**src/rtl/writeback_stage_if.sv**
```systemverilog
// Result handshake between the memory stage (master) and the writeback stage (slave).
// in_data uses big-endian bit numbering: in_data[0:DW-1] is the high/only word.
interface writeback_stage_if #(
    parameter int DW = 32,
    parameter int AW = 6
) ();
    logic            in_valid;
    logic            in_ready;
    logic [AW-1:0]   in_rd;
    logic [0:2*DW-1] in_data;
    logic            in_dbl;
    logic            in_load;
    logic [1:0]      in_ldsize;
    logic            in_ldsigned;
    logic [1:0]      in_byteoff;

    modport master (
        output in_valid, in_rd, in_data, in_dbl, in_load, in_ldsize, in_ldsigned, in_byteoff,
        input  in_ready
    );

    modport slave (
        input  in_valid, in_rd, in_data, in_dbl, in_load, in_ldsize, in_ldsigned, in_byteoff,
        output in_ready
    );
endinterface

```
**src/rtl/writeback_stage.sv**
```systemverilog
// Writeback stage: load extraction, double-result sequencing, registered register-file write port.
// Optional WB_R0_PROTECT_EN suppresses every register-file write addressed to register 0.
module writeback_stage #(
    parameter int DW = 32,
    parameter int AW = 6
) (
    input  logic               clk,
    input  logic               reset,
    writeback_stage_if.slave   in_if,
    output logic               regwe,
    output logic [AW-1:0]      Rw,
    output logic [DW-1:0]      Din,
    output logic               dbl_pending
);

    typedef enum logic {IDLE, DBL2} state_t;

    state_t        state_q, state_d;
    logic          regwe_q, regwe_d;
    logic [AW-1:0] rw_q, rw_d;
    logic [DW-1:0] din_q, din_d;
    logic [DW-1:0] lo_q, lo_d;
    logic          wr_en;

    // Byte offset 0 is the most significant byte; sub-word results are right-aligned.
    function automatic logic [DW-1:0] extract_load(input logic [0:DW-1] w,
                                                   input logic [1:0]    size,
                                                   input logic          sgn,
                                                   input logic [1:0]    off);
        logic [7:0]    b;
        logic [15:0]   h;
        logic [DW-1:0] r;
        case (off)
            2'd0:    b = w[0:7];
            2'd1:    b = w[8:15];
            2'd2:    b = w[16:23];
            default: b = w[24:31];
        endcase
        h = off[1] ? w[16:31] : w[0:15];
        case (size)
            2'b00:   r = {{(DW-8){sgn & b[7]}}, b};
            2'b01:   r = {{(DW-16){sgn & h[15]}}, h};
            default: r = w;
        endcase
        return r;
    endfunction

    always_ff @(posedge clk or posedge reset) begin
        if (reset) begin
            state_q <= IDLE;
            regwe_q <= 1'b0;
            rw_q    <= '0;
            din_q   <= '0;
            lo_q    <= '0;
        end else begin
            state_q <= state_d;
            regwe_q <= regwe_d;
            rw_q    <= rw_d;
            din_q   <= din_d;
            lo_q    <= lo_d;
        end
    end

    always_comb begin
        state_d = state_q;
        wr_en   = 1'b0;
        rw_d    = rw_q;
        din_d   = din_q;
        lo_d    = lo_q;
        case (state_q)
            IDLE: begin
                if (in_if.in_valid) begin
                    wr_en = 1'b1;
                    if (in_if.in_load) begin
                        rw_d  = in_if.in_rd;
                        din_d = extract_load(in_if.in_data[0:DW-1], in_if.in_ldsize,
                                             in_if.in_ldsigned, in_if.in_byteoff);
                    end else if (in_if.in_dbl) begin
                        // Odd destinations are coerced onto the even/odd pair.
                        rw_d    = {in_if.in_rd[AW-1:1], 1'b0};
                        din_d   = in_if.in_data[0:DW-1];
                        lo_d    = in_if.in_data[DW:2*DW-1];
                        state_d = DBL2;
                    end else begin
                        rw_d  = in_if.in_rd;
                        din_d = in_if.in_data[0:DW-1];
                    end
                end
            end
            DBL2: begin
                wr_en   = 1'b1;
                rw_d    = {rw_q[AW-1:1], 1'b1};
                din_d   = lo_q;
                state_d = IDLE;
            end
            default: state_d = IDLE;
        endcase
`ifdef WB_R0_PROTECT_EN
        regwe_d = wr_en && (rw_d != '0);
`else
        regwe_d = wr_en;
`endif
    end

    assign in_if.in_ready = (state_q == IDLE);
    assign dbl_pending    = (state_q == DBL2);
    assign regwe          = regwe_q;
    assign Rw             = rw_q;
    assign Din            = din_q;

endmodule

```
**src/flat_wrapper.sv**
```systemverilog
// flat-port wrapper written by rule: the top's interface ports become plain ports
module writeback_stage_flat 
#(
    parameter int DW = 32,
    parameter int AW = 6
)
  (clk, reset, regwe, Rw, Din, dbl_pending, in_if_in_valid, in_if_in_rd, in_if_in_data, in_if_in_dbl, in_if_in_load, in_if_in_ldsize, in_if_in_ldsigned, in_if_in_byteoff, in_if_in_ready);
  writeback_stage_if #(.DW(DW), .AW(AW)) in_if_i ();
  input  logic clk;
  input  logic reset;
  output logic regwe;
  output logic [AW-1:0] Rw;
  output logic [DW-1:0] Din;
  output logic dbl_pending;
  input wire logic [$bits(in_if_i.in_valid)-1:0] in_if_in_valid;
  input wire logic [$bits(in_if_i.in_rd)-1:0] in_if_in_rd;
  input wire logic [$bits(in_if_i.in_data)-1:0] in_if_in_data;
  input wire logic [$bits(in_if_i.in_dbl)-1:0] in_if_in_dbl;
  input wire logic [$bits(in_if_i.in_load)-1:0] in_if_in_load;
  input wire logic [$bits(in_if_i.in_ldsize)-1:0] in_if_in_ldsize;
  input wire logic [$bits(in_if_i.in_ldsigned)-1:0] in_if_in_ldsigned;
  input wire logic [$bits(in_if_i.in_byteoff)-1:0] in_if_in_byteoff;
  output wire logic [$bits(in_if_i.in_ready)-1:0] in_if_in_ready;
  assign in_if_i.in_valid = in_if_in_valid;
  assign in_if_i.in_rd = in_if_in_rd;
  assign in_if_i.in_data = in_if_in_data;
  assign in_if_i.in_dbl = in_if_in_dbl;
  assign in_if_i.in_load = in_if_in_load;
  assign in_if_i.in_ldsize = in_if_in_ldsize;
  assign in_if_i.in_ldsigned = in_if_in_ldsigned;
  assign in_if_i.in_byteoff = in_if_in_byteoff;
  assign in_if_in_ready = in_if_i.in_ready;
  writeback_stage #(.DW(DW), .AW(AW)) u_core (.clk(clk), .reset(reset), .in_if(in_if_i), .regwe(regwe), .Rw(Rw), .Din(Din), .dbl_pending(dbl_pending));
endmodule
```
**config.mk**
```make
export PLATFORM = asap7
export DESIGN_NAME = writeback_stage_flat
export DESIGN_NICKNAME = d
export VERILOG_FILES = /design/src/rtl/writeback_stage_if.sv /design/src/rtl/writeback_stage.sv /design/src/flat_wrapper.sv
export SDC_FILE = /design/constraint.sdc
export NUM_CORES = 1
export LEC_CHECK = 0
export BUFFER_PORTS_ARGS = -buffer_cell BUFx4_ASAP7_75t_R
export CAP_MARGIN = 20
export CORE_ASPECT_RATIO = 0.9
export CORE_UTILIZATION = 39
export CORNER = TC
export DETAILED_ROUTE_END_ITERATION = 10
export GPL_ROUTABILITY_DRIVEN = 0
export GPL_TIMING_DRIVEN = 0
export SLEW_MARGIN = 5
export SYNTH_ARGS = -nofsm -noshare
export SYNTH_HDL_FRONTEND = slang
export SYNTH_SLANG_ARGS = --single-unit
```
**constraint.sdc**
```tcl
# times in ps, capacitances in fF
create_clock -name clk -period 390 [get_ports clk]
set_clock_uncertainty 15 [all_clocks]
set_input_delay 39 -clock clk [delete_from_list [all_inputs] [get_ports clk]]
set_output_delay 39 -clock clk [all_outputs]
set_load 1 [all_outputs]
```
-- After elaboration in Yosys (flattened, before gate mapping)
Cells that the tools add are included.
- $add $sub $neg: 0
- multipliers: 0
- div/mod/pow operators: 0
- order comparisons: 0
- equality and inequality tests: 4
- shifts and indexed selects: 0
- mux-type cells: 19
- bitwise operators: 4
- reductions and logical operators: 4
- operators with widths (operator ; count):
    $pmux 32 s2 ; 2
    $mux 32 ; 2
    $mux 8 ; 3
    $pmux 8 s3 ; 1
    $mux 16 ; 1
    $pmux 6 s2 ; 1
    $mux 1 ; 6
    $mux 6 ; 1
    $eq 2x1->1 const B ; 2
    $logic_not 2->1 ; 2
    $pmux 1 s2 ; 2
    $reduce_and 4->1 ; 1
    $and 1x1->1 ; 2
    $eq 2x2->1 const B ; 1
    $ne 2x2->1 const B ; 1
    $not 1->1 ; 2
    $reduce_and 2->1 ; 1
- register bits after elaboration: 72
- latch bits: 0
- bits in writable memories: 0
- memory bits (read-only): 0
- input port bits: 80
- output and inout bits: 41
- word-level logic and storage cells: 37
- memories: 0

-- Depth between registers and ports, before layout
- depth after elaboration: 10
- mapped depth: 7
- depth with buffers taken out: 5

-- Least setup slack after synthesis
Ideal clock, no wire load.
- kind: reg-to-reg
- start point: register u_core.state_q (netlist: u_core.dbl_pending)
- end point: register u_core.lo_q[12]
- setup time: 18.8 ps
- arrival time: 248.8 ps
- data required time: 356.2 ps
- path slack: 107.3 ps
- stages on the path, launching flop included: 7
- buffers on the path: 2
- period minus slack after synthesis: 282.7 ps
- path through: DFFASRHQNx1 -> NAND2x1 -> OR3x1 -> BUFx2 -> BUFx2 -> NAND2x1 -> OA21x2
- longest elaborated chain between the ends: 2
- ends and longest elaborated chain (what ; RTL line ; source):
    from (decl) ; writeback_stage.sv:18 ; state_t state_q, state_d;
    from (signal assigned) ; writeback_stage.sv:56 ; state_q <= state_d;
    $not 1->1 (no source line) ; -- ;
    $reduce_and 4->1 (no source line) ; -- ;
    to (signal assigned) ; writeback_stage.sv:60 ; lo_q <= lo_d;
    to (decl) ; writeback_stage.sv:22 ; logic [DW-1:0] lo_q, lo_d;
No other way between the ends.
A chain may end at the register's enable or synchronous reset.

-- Worst setup path in the final report
- start point: register u_core.state_q (netlist: u_core.dbl_pending)
- end point: register u_core.lo_q[15]
The elaborated chain is that of the path after synthesis.

==> metrics <==
P per Cell Area 7350 nW/um2; global routing usage on M2 0.233; TritonCTS Buffers 9; CORE AREA 146 um2; flop2flop setup slack 60 ps; cell-internal power between 0.0004 and 0.0005 W; Hold Vio Cnt, Final 0; clock power share 0.277; Seq/Total Area, Yosys 0.462; Crit. path cell count 6; largest cells by area after synthesis DFFASRHQNx1, AO21x1, OA21x2, NAND2x1, OA211x2; routing usage on M4 0.0441; Clock Sinks 72; Max clock buf depth 2; Static Leak 60.4 nW; RSZ-0062 raised after global routing false; Critical Path Max Stage Delay 84 ps; critical path's slowest cell DFFASRHQNx1; CP top delay family simple AND/OR/NAND/NOR gates; outcome complete, no violations; diodes inserted 0; switching pwr ~0.00018 W; Flop pwr share 0.406; Multi-input gate area between 20 and 30 um2; Sw Share 0.297; synth unique cells 27; Port Buf Inserts 120; row count 42; DIE HEIGHT 13.7 um; Initial Util 0.404; vias per inst 6.59; Nets 762; Routed WL per cell about 2 um; largest net degree at the start of global routing 29; final std cells w/o fill 771; Critical Path RT 422 ps; area of the mapped netlist between 50 and 60 um2; number of iterations in the first detailed-routing pass 4; final WL 1.59 mm; Fin Setup TNS 0 ps; Final min period between 300 and 400 ps; CP Max Fanout 10; synthesized flop and latch total 72; # Post-CTS Setup Buffers 0; final period utilization 0.847; Synth top area share 0.462; M3 Resource Use GR 0.173; final setup fails 0; Critical Path AT 362 ps; slew of the pin with the lowest slew margin between 100 and 150 ps; vias a little over 5000; Yosys top cell by area DFFASRHQNx1; area delta synth->final 41.5%; fillers 813; # placed instances 699; Clock Tree Root BUFx4; syn_area_per_cell between 0.1 and 0.15 um2; CTS tree built; Worst Reg2Reg Path Length in Cells 6; Iter 0 DRT Violations 119; combinational share of power 0.317; final slew viol count 0; vias in the first global route 4740; Clock transition at path regs 24 ps; CP Capture Type flip-flop; share of layout cells above drive strength 1 0.461; peak supply drop 2.84 mV; Routed Antenna Nets 0; Seq. cell area approximately 27 um2; CTS H-Tree Depth 3; worst hold path cell count 3; placed wire-length estimate 1.25 mm; residual DRC count 0; first-pass GRT wire length 2.47 mm; grt total ovfl 0; gr usage total 0.0972; Fin Hold WS roughly 4.2 ps; CP Launch Type flip-flop; gr busiest metal M2; DIE AREA slightly above 200 um2; Hold Crit Class primary input to flip-flop; max frequency 3030 MHz; Die Wd 15.0 um; FF-to-FF Start u_core.dbl_pending; Post-Synthesis Cells 422; CP Buf/Inv Count 2; Yosys Warn Count 1; worst skew pair latency 65 ps; crit path cell chain NAND2x1 -> OR3x1 -> BUFx2 -> BUFx2 -> NAND2x1 -> OA21x2; max_cap viols 0; R2R Path End u_core.lo_q[15]; Worst slew margin 0.589; WS Path Type flip-flop to flip-flop; crit path launch u_core.dbl_pending; I/O pin total 121; CP endpoint u_core.lo_q[15]; Design Power 0.000615 W
state kept, by name, summed over array words and instances (netlist names):
register            count
u_core.dbl_pending      1
u_core.lo_q            32
u_core.Rw               6
u_core.regwe            1
u_core.Din             32
power groups by stage:
| stage | clock network, W | registers [W] | logic [W] |
|---|---|---|---|
| floorplan | 0 | 0.000252 | 0.000119 |
| global placement | 0 | 0.000256 | 0.000183 |
| detailed placement | 0 | 0.000255 | 0.000186 |
| CTS | 0.000173 | 0.000250 | 0.000193 |
| global route | 0.000180 | 0.000252 | 0.000205 |
| finish | 0.000170 | 0.000250 | 0.000195 |
how the worst min path moves through the flow:
stage	startpoint	endpoint	slack, ps
2_1_floorplan	in_if_in_data[0]	u_core.lo_q[0]	35
3_3_place_gp	u_core.Din[30]	u_core.Din[30]	42
3_5_place_dp	u_core.Din[31]	u_core.Din[31]	42
4_1_cts	in_if_in_data[7]	u_core.lo_q[7]	0.02
5_1_grt	in_if_in_data[25]	u_core.lo_q[25]	0.2
6_report	in_if_in_rd[0]	u_core.Rw[0]	4
metal layers:
layer | vias up | wire (um)
M7 | - | 0
M6 | 0 | 0
M5 | 0 | 59
M4 | 62 | 199
M3 | 346 | 697
M2 | 2767 | 629
M1 | 1906 | -
tightest hold or removal path, stage by stage:
cell    delay, ps
BUFx2          15
BUFx4          24
OA21x2         23
area by class of cell:
| type | count | share of cell area |
|---|---|---|
| Sequential cell | 72 | 0.326 |
| Multi-Input combinational cell | 263 | 0.323 |
| Timing Repair Buffer | 178 | 0.202 |
| Tie cell | 72 | 0.0377 |
| Inverter | 58 | 0.0314 |
| Tap cell | 84 | 0.0293 |
| Buffer | 28 | 0.0256 |
| Clock buffer | 14 | 0.0221 |
| Clock inverter | 2 | 0.00244 |
stage by stage:
step                utilization  worst slack [ps]  instance area, um2
floorplan                     -               107                62.2
global placement          0.526              65.5                76.9
detailed placement        0.529              66.0                77.5
CTS                       0.562              61.3                82.3
global route              0.571              47.8                83.6
finish                    0.571              59.7                83.6
Yosys cell counts:
library cell  number
AO221x1            7
TIEHIx1            1
DFFASRHQNx1       72
INVx2              3
OAI22x1           16
AND3x1             6
INVx3              1
BUFx2             25
AND2x2            15
OR3x2              1
OAI21x1           14
BUFx3              2
OA211x2           22
INVx1             54
NAND2x1           47
AO32x1            10
NOR2x1             1
OR3x1              5
OR4x2              1
AOI21x1           11
OA31x2             1
AOI22x1            1
OR2x2              2
OA21x2            47
BUFx6f             1
AO21x1            55
OA222x2            1
repair_timing:
item	CTS	global route
resized for setup	0	0
hold buffers	38	18
endpoints found under the hold margin	63	18
placed cells by master (no fill, tap or decap), types with 3 or more instances in the layout:
cell	count
BUFx4	129
BUFx2	81
DFFASRHQNx1	72
TIEHIx1	72
AO21x1	55
INVx1	53
NAND2x1	47
OA21x2	47
OA211x2	22
OAI22x1	16
AND2x2	15
OAI21x1	14
AOI21x1	11
AO32x1	10
AO221x1	7
AND3x1	6
OR3x1	5
INVx2	4
BUFx8	3
cells by family (layout without fill, tap and decap cells):
family	after synthesis	in the layout	share of synthesized area
AO/OA/AOI/OAI	185	185	0.341
buffers and inverters	86	280	0.0804
AND/OR/NAND/NOR	78	78	0.116
flip-flops	72	72	0.462
other	1	72	0.000740
Note: power is estimated with default switching activity, not from simulation.
